### config.mk
export PLATFORM = ihp-sg13g2
export DESIGN_NAME = s_pea_out_stage
export DESIGN_NICKNAME = d
export VERILOG_FILES = /design/src/rtl/s_pea_out_stage.sv
export SDC_FILE = /design/constraint.sdc
export NUM_CORES = 1
export LEC_CHECK = 0
export BUFFER_PORTS_ARGS = -buffer_cell sg13g2_buf_2
export CORE_MARGIN = 17
export CORE_UTILIZATION = 60
export DETAILED_ROUTE_END_ITERATION = 12
export PLACE_DENSITY = 0.84
export SLEW_MARGIN = 25
export SYNTH_ARGS = -nofsm -noshare
export SYNTH_HDL_FRONTEND = slang
export SYNTH_SLANG_ARGS = --single-unit
### constraint.sdc
create_clock -name clk_i -period 2.29 [get_ports clk_i]
set_input_delay 0.229 -clock clk_i [delete_from_list [all_inputs] [get_ports clk_i]]
set_output_delay 0.229 -clock clk_i [all_outputs]
set_load 0.01 [all_outputs]
### src/rtl/s_pea_out_stage.sv
// Output stage behind a streaming PE: buffers PE results in a small FIFO and derives pea_ready.
// Optional TLAST generation is enabled by defining S_PEA_OUT_STAGE_TLAST_EN.
module s_pea_out_stage #(
  parameter int N_BITS = 32,
  parameter int DEPTH  = 4
) (
  input  logic                       clk_i,
  input  logic                       rst_i,
  input  logic [N_BITS-1:0]          pe_res_i,
  input  logic                       pe_valid_i,
  output logic                       pea_ready_o,
  input  logic                       flush_i,
  output logic [N_BITS-1:0]          out_data_o,
  output logic                       out_valid_o,
  input  logic                       out_ready_i,
`ifdef S_PEA_OUT_STAGE_TLAST_EN
  input  logic [15:0]                len_i,
  output logic                       out_last_o,
`endif
  output logic [$clog2(DEPTH):0]     count_o,
  output logic                       overflow_o
);

  localparam int AW = (DEPTH > 1) ? $clog2(DEPTH) : 1;
  localparam int CW = $clog2(DEPTH) + 1;
  localparam logic [CW-1:0] FULL_CNT  = CW'(DEPTH);
  localparam logic [CW:0]   READY_LIM = (CW + 1)'(DEPTH - 1);

  logic [N_BITS-1:0] mem_r [DEPTH];
  logic [AW-1:0]     wr_ptr_r;
  logic [AW-1:0]     rd_ptr_r;
  logic [CW-1:0]     count_r;
  logic              ready_d1_r;
  logic              overflow_r;

  logic              push_s;
  logic              pop_s;
  logic              full_s;
  logic              wr_en_s;
  logic              ready_s;
  logic [CW:0]       occ_s;

  // Handshake decode; ready counts the beat that may still land one cycle after ready was high.
  always_comb begin
    push_s  = pe_valid_i && ready_d1_r;
    pop_s   = (count_r != {CW{1'b0}}) && out_ready_i;
    full_s  = (count_r == FULL_CNT);
    wr_en_s = push_s && (!full_s || pop_s);
    occ_s   = {1'b0, count_r} + {{CW{1'b0}}, ready_d1_r};
    ready_s = (occ_s <= READY_LIM);
  end

  // Pointer, occupancy, ready history and sticky overflow state.
  always_ff @(posedge clk_i or posedge rst_i) begin
    if (rst_i) begin
      wr_ptr_r   <= {AW{1'b0}};
      rd_ptr_r   <= {AW{1'b0}};
      count_r    <= {CW{1'b0}};
      ready_d1_r <= 1'b0;
      overflow_r <= 1'b0;
    end else if (flush_i) begin
      wr_ptr_r   <= {AW{1'b0}};
      rd_ptr_r   <= {AW{1'b0}};
      count_r    <= {CW{1'b0}};
      ready_d1_r <= 1'b0;
      overflow_r <= 1'b0;
    end else begin
      ready_d1_r <= ready_s;
      if (wr_en_s) begin
        wr_ptr_r <= wr_ptr_r + AW'(1);
      end
      if (pop_s) begin
        rd_ptr_r <= rd_ptr_r + AW'(1);
      end
      case ({wr_en_s, pop_s})
        2'b10:   count_r <= count_r + CW'(1);
        2'b01:   count_r <= count_r - CW'(1);
        default: count_r <= count_r;
      endcase
      if (push_s && full_s && !pop_s) begin
        overflow_r <= 1'b1;
      end
    end
  end

  // Storage array; contents are don't-care after reset or flush.
  always_ff @(posedge clk_i) begin
    if (wr_en_s && !flush_i) begin
      mem_r[wr_ptr_r] <= pe_res_i;
    end
  end

  assign pea_ready_o = ready_s;
  assign out_valid_o = (count_r != {CW{1'b0}});
  assign out_data_o  = out_valid_o ? mem_r[rd_ptr_r] : {N_BITS{1'b0}};
  assign count_o     = count_r;
  assign overflow_o  = overflow_r;

`ifdef S_PEA_OUT_STAGE_TLAST_EN
  logic [15:0] beat_cnt_r;
  logic        last_s;

  // len_i of zero never marks a last beat; the counter then wraps on its own.
  always_comb begin
    last_s = out_valid_o && (len_i != 16'd0) && (beat_cnt_r == (len_i - 16'd1));
  end

  // Beats popped within the current transfer.
  always_ff @(posedge clk_i or posedge rst_i) begin
    if (rst_i) begin
      beat_cnt_r <= 16'd0;
    end else if (flush_i) begin
      beat_cnt_r <= 16'd0;
    end else if (pop_s) begin
      beat_cnt_r <= last_s ? 16'd0 : (beat_cnt_r + 16'd1);
    end else begin
      beat_cnt_r <= beat_cnt_r;
    end
  end

  assign out_last_o = last_s;
`endif

endmodule

### ihp-sg13g2_excerpts/config.mk
# From ihp-sg13g2/config.mk (excerpt)
# A value set with ?= is a default, which the design's own settings replace.
export DONT_USE_CELLS += \
sg13g2_lgcp_1 \
sg13g2_sighold \
sg13g2_slgcp_1 \
sg13g2_dfrbp_2
export MIN_ROUTING_LAYER    ?= Metal2
export MAX_ROUTING_LAYER    ?= Metal5
### ihp-sg13g2_excerpts/tech.lef
# From ihp-sg13g2/lef/sg13g2_tech.lef (excerpt)
LAYER Metal1
  TYPE ROUTING ;
  DIRECTION HORIZONTAL ;
  PITCH 0.42 ;
  WIDTH 0.16 ;
END Metal1
LAYER Metal2
  TYPE ROUTING ;
  DIRECTION VERTICAL ;
  PITCH 0.48 ;
  WIDTH 0.20 ;
END Metal2
LAYER Metal3
  TYPE ROUTING ;
  DIRECTION HORIZONTAL ;
  PITCH 0.42 ;
  WIDTH 0.20 ;
END Metal3
LAYER Metal4
  TYPE ROUTING ;
  DIRECTION VERTICAL ;
  PITCH 0.48 ;
  WIDTH 0.20 ;
END Metal4
LAYER Metal5
  TYPE ROUTING ;
  DIRECTION HORIZONTAL ;
  PITCH 0.42 ;
  WIDTH 0.20 ;
END Metal5
# From ihp-sg13g2/lef/sg13g2_stdcell.lef (excerpt)
SITE CoreSite
  CLASS CORE ;
  SIZE 0.48 BY 3.78 ;
END CoreSite
### ihp-sg13g2_excerpts/setRC.tcl
# From ihp-sg13g2/setRC.tcl (excerpt)
# Resistance in kohm and capacitance in pF, per um of wire. Final timing uses extracted values instead.
set_layer_rc -layer Metal2 -resistance 2.53519E-03 -capacitance 1.69121E-04
set_layer_rc -layer Metal3 -resistance 1.54329E-03 -capacitance 1.82832E-04
set_layer_rc -layer Metal4 -resistance 6.31424E-04 -capacitance 1.66454E-04
set_layer_rc -layer Metal5 -resistance 6.84051E-04 -capacitance 8.57431E-05
set_wire_rc -signal -resistance 2.07259E-03 -capacitance 1.73072E-04
set_wire_rc -clock -resistance 2.48603E-03 -capacitance 1.44812E-04
### ihp-sg13g2_excerpts/cells.lib
/* An excerpt, not the whole library; the values are those that the flow read. It holds, for a
   selection of cell families, the type with the most instances after synthesis (run 1). Some cells
   of the worst setup path after synthesis (run 1) are included. Delay tables are given for some
   arcs of that path, cut to the rows and columns near its slews and loads. Of an arc's conditions,
   only those that set its delay on the path are kept. Other cells, attributes and tables are
   omitted. */
/* ihp-sg13g2/lib/sg13g2_stdcell_typ_1p20V_25C.lib */
library (sg13g2_stdcell_typ_1p20V_25C) {
  delay_model : table_lookup;
  capacitive_load_unit (1,pf);
  leakage_power_unit : "1pW";
  time_unit : "1ns";
  voltage_unit : "1V";
  nom_temperature : 25;
  nom_voltage : 1.2;
  operating_conditions (sg13g2_stdcell_typ_1p20V_25C) {
    process : 1;
    temperature : 25;
    voltage : 1.2;
  }
  lu_table_template (TIMING_DELAY_7x7ds1) {
    variable_1 : input_net_transition;
    variable_2 : total_output_net_capacitance;
  }
  cell (sg13g2_a21o_1) {
    area : 12.7008;
    pin (X) {
      direction : "output";
      function : "((A1*A2)+B1)";
      timing () {
        related_pin : "A1";
        timing_sense : positive_unate;
        timing_type : combinational;
        when : "!B1";
        cell_fall (TIMING_DELAY_7x7ds1) {
          index_1 ("0.0186, 0.0966, 0.174");
          index_2 ("0.001, 0.0234");
          values ( \
            "0.0920313, 0.15567", \
            "0.121914, 0.18623", \
            "0.142003, 0.208081" \
          );
        }
      }
    }
    pin (A1) {
      direction : "input";
      capacitance : 0.00271758;
      rise_capacitance : 0.00270998;
      fall_capacitance : 0.00272519;
    }
    pin (A2) {
      direction : "input";
      capacitance : 0.00280734;
      rise_capacitance : 0.00285139;
      fall_capacitance : 0.00276328;
    }
    pin (B1) {
      direction : "input";
      capacitance : 0.00263163;
      rise_capacitance : 0.00269596;
      fall_capacitance : 0.00256731;
    }
  }
  cell (sg13g2_and2_1) {
    area : 9.072;
    cell_leakage_power : 137.61;
    pin (X) {
      direction : "output";
      function : "(A*B)";
    }
    pin (A) {
      direction : "input";
      capacitance : 0.00254256;
      rise_capacitance : 0.00254437;
      fall_capacitance : 0.00254074;
    }
    pin (B) {
      direction : "input";
      capacitance : 0.00253612;
      rise_capacitance : 0.0025895;
      fall_capacitance : 0.00248274;
    }
  }
  cell (sg13g2_buf_1) {
    area : 7.2576;
    cell_leakage_power : 110.317;
    pin (X) {
      direction : "output";
      function : "A";
    }
    pin (A) {
      direction : "input";
      capacitance : 0.00226339;
      rise_capacitance : 0.00229273;
      fall_capacitance : 0.00223405;
    }
  }
  cell (sg13g2_buf_4) {
    area : 14.5152;
    pin (X) {
      direction : "output";
      function : "A";
      timing () {
        related_pin : "A";
        timing_sense : positive_unate;
        timing_type : combinational;
        cell_fall (TIMING_DELAY_7x7ds1) {
          index_1 ("0.0186, 0.0966");
          index_2 ("0.001, 0.0936, 0.156");
          values ( \
            "0.0624446, 0.126646, 0.162059", \
            "0.0998451, 0.165055, 0.200625" \
          );
        }
      }
    }
    pin (A) {
      direction : "input";
      capacitance : 0.00370215;
      rise_capacitance : 0.0038592;
      fall_capacitance : 0.00354511;
    }
  }
  cell (sg13g2_dfrbpq_1) {
    area : 48.9888;
    cell_leakage_power : 510.516;
    pin (Q) {
      direction : "output";
      function : "IQ";
      timing () {
        related_pin : "CLK";
        timing_sense : non_unate;
        timing_type : rising_edge;
        cell_fall (TIMING_DELAY_7x7ds1) {
          index_1 ("0.0186, 0.0966, 0.174");
          index_2 ("0.001, 0.0234");
          values ( \
            "0.154285, 0.209118", \
            "0.191894, 0.246853", \
            "0.217177, 0.272107" \
          );
        }
      }
    }
    pin (CLK) {
      direction : "input";
      capacitance : 0.00276968;
      rise_capacitance : 0.00296935;
      fall_capacitance : 0.00253673;
    }
    pin (D) {
      direction : "input";
      capacitance : 0.00141962;
      rise_capacitance : 0.00140953;
      fall_capacitance : 0.00142972;
    }
    pin (RESET_B) {
      direction : "input";
      capacitance : 0.00508666;
      rise_capacitance : 0.00509659;
      fall_capacitance : 0.00507838;
    }
    ff (IQ,IQN) {
      clear : "RESET_B'";
      clocked_on : "CLK";
      next_state : "D";
    }
  }
  cell (sg13g2_mux2_1) {
    area : 18.144;
    cell_leakage_power : 246.339;
    pin (X) {
      direction : "output";
      function : "(!S*A0)+(S*A1)";
    }
    pin (A0) {
      direction : "input";
      capacitance : 0.00278055;
      rise_capacitance : 0.00282301;
      fall_capacitance : 0.00273808;
    }
    pin (A1) {
      direction : "input";
      capacitance : 0.00288461;
      rise_capacitance : 0.0029269;
      fall_capacitance : 0.00284232;
    }
    pin (S) {
      direction : "input";
      capacitance : 0.00505031;
      rise_capacitance : 0.00509659;
      fall_capacitance : 0.00500403;
    }
  }
  cell (sg13g2_nor2_1) {
    area : 7.2576;
    cell_leakage_power : 82.9235;
    pin (Y) {
      direction : "output";
      function : "!(A+B)";
    }
    pin (A) {
      direction : "input";
      capacitance : 0.00304068;
      rise_capacitance : 0.00301218;
      fall_capacitance : 0.00306918;
    }
    pin (B) {
      direction : "input";
      capacitance : 0.00291906;
      rise_capacitance : 0.00299277;
      fall_capacitance : 0.00284534;
    }
  }
  cell (sg13g2_nor4_2) {
    area : 21.7728;
    pin (Y) {
      direction : "output";
      function : "!(A+B+C+D)";
      timing () {
        related_pin : "D";
        timing_sense : negative_unate;
        timing_type : combinational;
        cell_rise (TIMING_DELAY_7x7ds1) {
          index_1 ("0.0186, 0.0966, 0.174");
          index_2 ("0.001, 0.0468");
          values ( \
            "0.0622659, 0.339914", \
            "0.0865372, 0.365531", \
            "0.10441, 0.392836" \
          );
        }
      }
    }
    pin (A) {
      direction : "input";
      capacitance : 0.00575888;
      rise_capacitance : 0.00569235;
      fall_capacitance : 0.0058254;
    }
    pin (B) {
      direction : "input";
      capacitance : 0.00571716;
      rise_capacitance : 0.00569981;
      fall_capacitance : 0.0057345;
    }
    pin (C) {
      direction : "input";
      capacitance : 0.00567206;
      rise_capacitance : 0.00570015;
      fall_capacitance : 0.00564397;
    }
    pin (D) {
      direction : "input";
      capacitance : 0.00553397;
      rise_capacitance : 0.00571868;
      fall_capacitance : 0.00534926;
    }
  }
}
# The excerpt's cells in the synthesized netlist (run 1)

Instances and area:

| library cell                  | count | area of all instances (sq um) |
|---|---|---|
| dfrbpq_1                      | 137   | 6,711.5 |
| mux2_1                        | 128   | 2,322.4 |
| and2_1                        | 33    | 299.4 |
| buf_1                         | 12    | 87.1 |
| nor2_1                        | 6     | 43.5 |
| nor4_2                        | 3     | 65.3 |
| buf_4                         | 3     | 43.5 |
| a21o_1                        | 1     | 12.7 |
| types not in the excerpt (24) | 88    | 1,921.4 |
| total                         | 411   | 11,506.9 |

# Slew, load and delay along the worst setup path after synthesis (run 1)

No wires, ideal clock.

Path kind: register -> register
Clock arrival at the launching flip-flop: 0.0000 ns

Arcs:

| library cell | pins     | transitions  | slew at the input (ns) | output load (pF) | arc delay (ns) | output arrival (ns) |
|---|---|---|---|---|---|---|
| dfrbpq_1     | CLK -> Q | rise -> fall | 0.0000                 | 0.0184           | 0.1879         | 0.1879 |
| buf_8        | A -> X   | fall -> fall | 0.0644                 | 0.0217           | 0.0922         | 0.2802 |
| nor2b_2      | B_N -> Y | fall -> fall | 0.0252                 | 0.0079           | 0.0822         | 0.3624 |
| a21o_1       | A1 -> X  | fall -> fall | 0.0302                 | 0.0036           | 0.1037         | 0.4661 |
| buf_4        | A -> X   | fall -> fall | 0.0296                 | 0.0287           | 0.0870         | 0.5531 |
| nor4_2       | D -> Y   | fall -> rise | 0.0369                 | 0.0363           | 0.2823         | 0.8354 |
| buf_8        | A -> X   | rise -> rise | 0.3602                 | 0.0510           | 0.1805         | 1.0159 |
| mux2_1       | S -> X   | rise -> fall | 0.0522                 | 0.0014           | 0.1543         | 1.1702 |

Data arrival time: 1.1702 ns
Data required time: 2.1684 ns
Path slack: 0.9982 ns

==> results.sh, run 1 <==
export IMPL_die_h_um=172
export IMPL_hp_class="in2reg"
export IMPL_drcViolationCount=0
export IMPL_avgSynthCellArea_um2=28.0
export IMPL_pwr_share_clk=0.278
export IMPL_start_util=0.614
export IMPL_grt_pass1_wl_mm=30.3
export IMPL_crit_chain="buf_1, mux4_1, and2_1, buf_2"
export IMPL_cp_arrival_ps=1690
export IMPL_final_cells=704
export IMPL_fp_dieW_um=172
export IMPL_power_static_leakage_nw=380
export IMPL_cts_buffers=49
export IMPL_clkTransAtPathRegs_ps=40
export IMPL_clock_root_buffer="buf_4"
export IMPL_yosysWarnings=1
export IMPL_holdWs_ps=26.6
export IMPL_ys_seq_area_frac=0.583
export IMPL_htree_levels=5
export IMPL_io_buffers=74
export IMPL_diodes=0
export IMPL_tapCellCount=0
export IMPL_detail_route_wirelength_mm=19.2
export IMPL_num_fill_cells=718
export IMPL_powerDensity_nw_per_um2=434
export IMPL_status="finished, violations left"
export IMPL_dr_pass1_iters=4
export IMPL_seqPwrFrac=0.624
export IMPL_critical_path_top_delay_family="buffers and inverters"
export IMPL_hold_viol_final=0
export IMPL_max_stage_delay_ps=400
export IMPL_io_pins=75
export IMPL_netlist_area_um2=11500
export IMPL_grt_pass1_vias=4489
export IMPL_die_area_um2=29800
export IMPL_period_needed_ps=1920
export IMPL_ir_worst_vdd_v=0.00435
export IMPL_crit_required_ps=2060
export IMPL_row_count=36
export IMPL_dp_cells=617
export IMPL_antenna_left=0
export IMPL_switchingPower_mw=1.02
export IMPL_maxSlewViolCount=0
export IMPL_synthFlopType="dfrbpq_1"
export IMPL_core_area_um2=18700
export IMPL_synth_area_leaders="dfrbpq_1 58%, mux2_1 20%, mux4_1 11%"
export IMPL_drv_cap=0
export IMPL_clkLatencyLatePin_ps=430
export IMPL_critPathLaunchType="flop"
export IMPL_gp_congestion=0.485
export IMPL_min_period_over_period=0.839
export IMPL_synth_top_cell_area_share=0.583
export IMPL_p_sw_frac=0.164
export IMPL_syn_inst=411
export IMPL_tightest_slew_ps=429
export IMPL_synthMostInstantiatedCell="dfrbpq_1"
export IMPL_grt_overflow_total=0
export IMPL_drtIter0Drc=151
export IMPL_synth_common_cells="137 x dfrbpq_1, 128 x mux2_1, 33 x and2_1"
export IMPL_cts_tree="done"
export IMPL_end_kind="output port"
export IMPL_synth_top_area_cell="dfrbpq_1"
export IMPL_nNetsFinal=734
export IMPL_ys_types=32
export IMPL_vias=3905
export IMPL_finish_utilization=0.764
export IMPL_grt_max_degree=17
export IMPL_synth_seq_cells=137
export IMPL_setup_viol=0
export IMPL_intPower_mw=5.19
export IMPL_path_buf_inv=2
export IMPL_gr_usage_all_layers=0.0901
export IMPL_crit_fanout=8
export IMPL_fin_skew_ps=6.64
export IMPL_violations="max-fanout violations"
export IMPL_critPathSlowestCell="buf_1"
export IMPL_vias_per_cell=5.55
export IMPL_antenna_found_initial=0
export IMPL_rsz0062_at_grt="false"
export IMPL_wire_per_inst_um=27.2
export IMPL_fin_tns_setup_ps=0
export IMPL_drv_fanout=1
export IMPL_area_delta_synth_final_pct=24.5
export IMPL_worst_slew_margin_rel=0.829
export IMPL_pwr_share_comb=0.099
export IMPL_cts_max_path_buffers=3
export IMPL_drive_above_1_share=0.186
export IMPL_clock_fmax_ghz=0.520
export IMPL_critPathKind="reg2out"
export IMPL_place_hpwl_mm=13.9
export IMPL_clock_sinks=137
==> sequential cells by signal (all words and copies together) (netlist names) <==
name	flops
wr_ptr_r	2
ready_d1_r	1
rd_ptr_r	2
mem_r	128
overflow_o	1
count_o	3
==> repair_timing <==
action	CTS	global route
gates resized for setup	0	0
setup buffers	0	0
hold buffers	10	19
endpoints found under the hold margin	15	45
==> worst reg2reg max path, stage delays in order, from the launching register on <==
cell	delay, ps
dfrbpq_1	210
nand2_2	100
a21o_1	220
nor4_2	370
buf_1	340
mux2_1	230
==> placed cells by master, fill, tap and decap left out <==
cell,count
nor2_1,6
and3_1,2
mux2_1,128
nor4_1,3
dfrbpq_1,137
nor4_2,3
mux4_1,32
a21o_1,1
xor2_1,2
nand2_1,2
and4_1,1
tiehi,128
or4_1,2
xnor2_1,1
a21oi_1,5
or3_1,1
buf_8,16
buf_2,77
nand3b_1,2
nand2b_1,2
a221oi_1,1
or2_1,1
inv_1,13
o21ai_1,1
buf_4,33
nor2b_1,3
nand3_1,2
buf_1,34
nand2_2,1
and2_1,33
dlygate4sd3_1,29
a22oi_1,1
nor2b_2,1
==> final cells by class <==
cell class	instances	area, µm²	share of cell area
flip-flops and latches	137	6710	0.469
repair buffers	140	1420	0.0991
clock inverters	9	49.0	0.00342
clock buffers	49	856	0.0598
inverters	4	21.8	0.00152
tie cells	128	929	0.0649
multi-input cells	237	4340	0.303
==> path summary, 6_finish.rpt <==
| kind | start | end | slack [ps] | cells past startpoint |
|---|---|---|---|---|
| setup / recovery | rd_ptr_r[0] | out_data_o[18] | 370 | 4 |
| hold / removal | pe_res_i[31] | mem_r[3][31] | 30 | 2 |
| setup reg to reg | ready_d1_r | mem_r[0][21] | 700 | 5 |
| hold reg to reg | overflow_o | overflow_o | 290 | 2 |
| max in group asynchronous | rst_i | ready_d1_r | 1980 | 3 |
| min in group asynchronous | rst_i | rd_ptr_r[0] | 90 | 2 |
==> stage by stage <==
step	instance area (µm²)	power (mW)	worst slack [ps]
2_1_floorplan	12400	4.31	998
3_3_place_gp	12900	4.45	687
3_5_place_dp	12900	4.49	627
4_1_cts	14000	6.21	331
5_1_grt	14300	6.43	251
6_report	14300	6.22	368
==> layer usage <==
metal | track usage | routed length (µm) | up-vias
Metal5 | 0 | 7 | -
Metal4 | 0 | 138 | 2
Metal3 | 0.146 | 8430 | 35
Metal2 | 0.223 | 10600 | 1775
Metal1 | - | - | 2093
==> kinds of logic after synthesis <==
kind of cell	Yosys count	share of synthesized area
DFF	137	0.583
muxes	160	0.308
buffers and inverters	36	0.0393
xor gates and xnor gates	3	0.00378
and+or+nand+nor	65	0.0572
AOI/OAI and AO/OA	9	0.00804
other	1	0.000631
==> power groups by stage <==
stage	sequential (mW)	combinational, mW	clock [mW]
2_1_floorplan	3.85	0.454	0
3_3_place_gp	3.90	0.559	0
3_5_place_dp	3.91	0.574	0
4_1_cts	3.88	0.592	1.74
5_1_grt	3.90	0.667	1.86
6_report	3.88	0.613	1.73
Power figures use the tool's default switching activity.
==> run 2, diff against run 1 <==
- CORE_UTILIZATION: 60 -> 52
- PLACE_DENSITY: 0.84 -> 0.77
- clock period: 2.29 -> 1.65 ns (I/O delays scaled with it)
==> results.sh, run 2 (same netlist as run 1, synthesis figures left out) <==
export IMPL_status="finished, violations left"
export IMPL_place_area_um2=13100
export IMPL_row_count=38
export IMPL_min_period_over_period=0.930
export IMPL_start_util=0.540
export IMPL_fin_skew_ps=3.07
export IMPL_gr_usage_all_layers=0.0818
export IMPL_gp_congestion=0.492
export IMPL_powerDensity_nw_per_um2=695
export IMPL_cts_tree="done"
export IMPL_intPower_mw=8.65
export IMPL_ir_worst_vdd_v=0.00884
export IMPL_grt_pass1_vias=4442
export IMPL_wire_per_inst_um=28.3
export IMPL_top_register="mem_r"
export IMPL_io_buffers=74
export IMPL_violations="max-fanout violations"
export IMPL_grt_overflow_total=0
export IMPL_vias=3882
export IMPL_tapCellCount=0
export IMPL_fin_tns_setup_ps=0
export IMPL_hp_class="in2reg"
export IMPL_pwr_share_comb=0.081
export IMPL_drv_cap=0
export IMPL_p_sw_frac=0.164
export IMPL_cts_max_path_buffers=3
export IMPL_preCtsSetupSlack_ps=216
export IMPL_grt_max_degree=17
export IMPL_nNetsFinal=727
export IMPL_antenna_found_initial=0
export IMPL_die_h_um=183
export IMPL_power_static_leakage_nw=524
export IMPL_layout_commonest_cell="dfrbpq_1"
export IMPL_largest_register_ffs=128
export IMPL_clkTransAtPathRegs_ps=30
export IMPL_diodes=0
export IMPL_drv_fanout=1
export IMPL_cp_arrival_ps=1370
export IMPL_clock_sinks=137
export IMPL_vias_per_cell=5.57
export IMPL_pwr_share_clk=0.397
export IMPL_tightest_slew_ps=245
export IMPL_switchingPower_mw=1.69
export IMPL_end_kind="output port"
export IMPL_htree_levels=5
export IMPL_dr_pass1_iters=4
export IMPL_period_needed_ps=1540
export IMPL_seqPwrFrac=0.522
export IMPL_clock_fmax_ghz=0.651
export IMPL_drcViolationCount=0
export IMPL_area_delta_synth_final_pct=29.2
export IMPL_drive_above_1_share=0.215
export IMPL_final_cell_mix="136 x dfrbpq_1, 128 x mux2_1, 128 x tiehi, 88 x buf_2, 36 x buf_8"
export IMPL_holdWs_ps=17.8
export IMPL_rsz0062_at_grt="false"
export IMPL_place_hpwl_mm=14.3
export IMPL_cts_buffers=49
export IMPL_fin_total_pwr_mw=10.3
export IMPL_setup_viol=0
export IMPL_core_area_um2=21300
export IMPL_hold_viol_final=0
export IMPL_fp_dieW_um=183
export IMPL_io_pins=75
export IMPL_clock_root_buffer="buf_8"
export IMPL_clkLatencyLatePin_ps=370
export IMPL_grt_pass1_wl_mm=30.9
export IMPL_drtIter0Drc=146
export IMPL_critPathLaunchType="flop"
export IMPL_die_area_um2=33400
export IMPL_worst_slew_margin_rel=0.902
export IMPL_antenna_left=0
export IMPL_crit_required_ps=1480
export IMPL_crit_fanout=8
export IMPL_final_setup_worst_slack_ps=115
export IMPL_detail_route_wirelength_mm=19.7
export IMPL_stdcell_area_um2=14900
export IMPL_critPathKind="reg2out"
export IMPL_maxSlewViolCount=0
-- run 2: changes by cell type in the layout (fill, tap and decap cells not counted) --
| cell | before | now |
|---|---|---|
| dfrbpq_2 | 0 | 1 |
| or3_2 | 0 | 1 |
| dlygate4sd3_1 | 29 | 13 |
| buf_4 | 33 | 3 |
| dfrbpq_1 | 137 | 136 |
| buf_16 | 0 | 16 |
| or3_1 | 1 | 0 |
| buf_2 | 77 | 88 |
| buf_1 | 34 | 26 |
| buf_8 | 16 | 36 |
-- run 2: worst max-delay path, cell delays in order (launching register included) --
cell      delay, ps
dfrbpq_1        180
buf_1           130
or3_2           250
buf_8           100
buf_1           140
and2_1          110
buf_2            90
-- run 2: worst paths after layout --
check                      slack (ps)        endpoint  cells after the start    startpoint
setup / recovery                  110  out_data_o[23]                      6    count_o[2]
min in group asynchronous          30     wr_ptr_r[1]                      2         rst_i
setup reg to reg                  200    mem_r[1][17]                      6    count_o[1]
hold / removal                     20    mem_r[2][13]                      2  pe_res_i[13]
hold reg to reg                   280      overflow_o                      2    overflow_o
max in group asynchronous        1340     rd_ptr_r[1]                      3         rst_i
-- run 2: per-stage QoR --
step	cells	utilization
2_1_floorplan	538	-
3_3_place_gp	625	0.613
3_5_place_dp	625	0.613
4_1_cts	691	0.693
5_1_grt	697	0.698
6_report	697	0.698
-- run 2: layer usage --
layer   up-vias  global-route usage  wire length (µm)
Metal5        -                   0                 0
Metal4        0             0.00147               139
Metal1     2074                   -                 -
Metal2     1771               0.206             10800
Metal3       37               0.129              8740
-- run 2: final cells by class --
cell class,count,area (µm²)
clock buffer,49,1500
clock inverter,9,49.0
fill,899,6440
inverter,4,21.8
multi-input combinational,237,4340
sequential,137,6710
tie,128,929
timing repair buffer,133,1310
-- run 2: what timing repair did --
item / CTS / global route
setup buffers: 0 / 1
pin swaps: 0 / 1
gates cloned: 0 / 0
endpoints found under the hold margin: 13 / 7
resized for setup: 2 / 4
endpoints found under the setup margin: 5 / 28
hold buffers: 8 / 5
-- run 2: power groups by stage --
stage	Combinational (mW)	Sequential (mW)	Clock, mW
after floorplan	0.630	5.35	0
after global placement	0.790	5.40	0
after detailed placement	0.810	5.43	0
after CTS	0.835	5.39	4.13
after global routing	0.917	5.43	4.30
final	0.842	5.39	4.10
==> run 3, diff against run 2 <==
- GPL_TIMING_DRIVEN: default -> 0
==> results.sh, run 3 (same netlist as run 1, synthesis figures left out) <==
export IMPL_fp_dieW_um=183
export IMPL_status="finished, violations left"
export IMPL_top_register="mem_r"
export IMPL_clock_sinks=137
export IMPL_end_kind="output port"
export IMPL_clock_root_buffer="buf_8"
export IMPL_hold_viol_final=0
export IMPL_nNetsFinal=740
export IMPL_layout_commonest_cell="dfrbpq_1"
export IMPL_crit_required_ps=1480
export IMPL_area_delta_synth_final_pct=32.1
export IMPL_diodes=0
export IMPL_cts_tree="done"
export IMPL_place_area_um2=13300
export IMPL_detail_route_wirelength_mm=20.8
export IMPL_grt_pass1_wl_mm=32.2
export IMPL_final_cells=710
export IMPL_period_needed_ps=1550
export IMPL_grt_max_degree=17
export IMPL_cts_max_path_buffers=3
export IMPL_drtIter0Drc=254
export IMPL_critPathKind="reg2out"
export IMPL_clkLatencyLatePin_ps=370
export IMPL_final_cell_mix="135 x dfrbpq_1, 128 x mux2_1, 128 x tiehi, 97 x buf_2, 47 x buf_8"
export IMPL_metal2Wirelength_mm=11.8
export IMPL_critical_path_top_delay_family="buffers and inverters"
export IMPL_row_count=38
export IMPL_stdcell_area_um2=15200
export IMPL_setup_viol=0
export IMPL_wire_per_inst_um=29.2
export IMPL_rsz0062_at_grt="false"
export IMPL_powerDensity_nw_per_um2=681
export IMPL_preCtsSetupSlack_ps=-214
export IMPL_cts_buffers=49
export IMPL_start_util=0.540
export IMPL_min_period_over_period=0.938
export IMPL_power_static_leakage_nw=516
export IMPL_tapCellCount=0
export IMPL_dp_cells=635
export IMPL_largest_register_ffs=128
export IMPL_htree_levels=5
export IMPL_final_setup_worst_slack_ps=102
export IMPL_max_stage_delay_ps=260
export IMPL_vias_per_cell=5.52
export IMPL_antenna_found_initial=0
export IMPL_critPathSlowestCell="or3_2"
export IMPL_crit_fanout=8
export IMPL_core_area_um2=21300
export IMPL_metal4WireLength_um=221
export IMPL_gp_congestion=0.490
export IMPL_critPathLaunchType="flop"
export IMPL_antenna_left=0
export IMPL_drv_cap=0
export IMPL_gr_usage_all_layers=0.0857
export IMPL_die_area_um2=33400
export IMPL_die_h_um=183
export IMPL_clock_fmax_ghz=0.646
export IMPL_hp_class="in2reg"
export IMPL_cp_arrival_ps=1380
export IMPL_worst_slew_margin_rel=0.900
export IMPL_tightest_slew_ps=251
export IMPL_place_hpwl_mm=15.1
export IMPL_ir_worst_vdd_v=0.00986
export IMPL_io_buffers=72
export IMPL_violations="max-fanout violations"
export IMPL_drcViolationCount=0
export IMPL_fin_tns_setup_ps=0
export IMPL_clkTransAtPathRegs_ps=30
export IMPL_crit_chain="buf_8, or3_2, buf_2, buf_2, and2_1, buf_2"
export IMPL_dr_pass1_iters=4
export IMPL_grt_pass1_vias=4508
export IMPL_crit_top_cell="buf_2"
export IMPL_drive_above_1_share=0.246
export IMPL_maxSlewViolCount=0
export IMPL_fin_skew_ps=8.45
export IMPL_io_pins=75
export IMPL_path_buf_inv=4
export IMPL_grt_overflow_total=0
export IMPL_vias=3917
export IMPL_metal3_length_mm=8.73
export IMPL_drv_fanout=1
==> run 3: cell count changes in the layout (fill, tap and decap cells not counted) <==
cell / change
buf_4: +4
dfrbpq_2: +1
buf_2: +9
dfrbpq_1: -1
dlygate4sd3_1: +1
buf_8: +11
buf_1: -12
==> run 3: layout make-up <==
cell class                 instances  area [µm²]
buffer                            29         410
tie                              128         929
timing repair buffer             117        1230
clock buffer                      49        1500
multi-input combinational        237        4340
inverter                           4        21.8
fill                             867        6110
sequential                       137        6720
clock inverter                     9        49.0
==> run 3: path summary, 6_finish.rpt <==
check                            startpoint             end  slack, ps  depth (start not counted)
worst min register to register   overflow_o      overflow_o        290                          2
worst min-delay path            pe_res_i[2]     mem_r[2][2]         20                          2
worst max register to register   count_o[0]    mem_r[2][21]        120                         10
min in group asynchronous             rst_i     wr_ptr_r[1]         30                          2
max in group asynchronous             rst_i     wr_ptr_r[0]       1300                          3
worst max-delay path             count_o[2]  out_data_o[31]        100                          6
==> run 3: per-stage QoR <==
stage	util	total power, mW	hold WS (ps)
5_1_grt	0.713	10.6	0.300
2_1_floorplan	-	5.98	287
3_5_place_dp	0.623	6.24	280
6_report	0.713	10.3	17.1
4_1_cts	0.709	10.4	0.262
3_3_place_gp	0.614	6.18	275
==> run 3: per-layer routing <==
layer / up-vias / share of wire / global-route usage
Metal1: 2119 / - / -
Metal2: 1766 / 0.57 / 0.225
Metal3: 32 / 0.42 / 0.128
Metal4: 0 / 0.011 / 0
Metal5: - / 0 / 0
==> run 3: what timing repair did <==
| action | in CTS | in global routing |
|---|---|---|
| endpoints found under the hold margin | 22 | 8 |
| gates resized for setup | 23 | 9 |
| pin swaps | 3 | 0 |
| hold buffers | 9 | 5 |
| setup endpoints to repair | 107 | 119 |
| setup buffers | 5 | 1 |
==> run 3: where the power goes <==
part	total, mW	internal (mW)	switching, mW
Combinational	0.861	0.566	0.296
Clock	4.10	2.89	1.21
Sequential	5.39	5.21	0.179
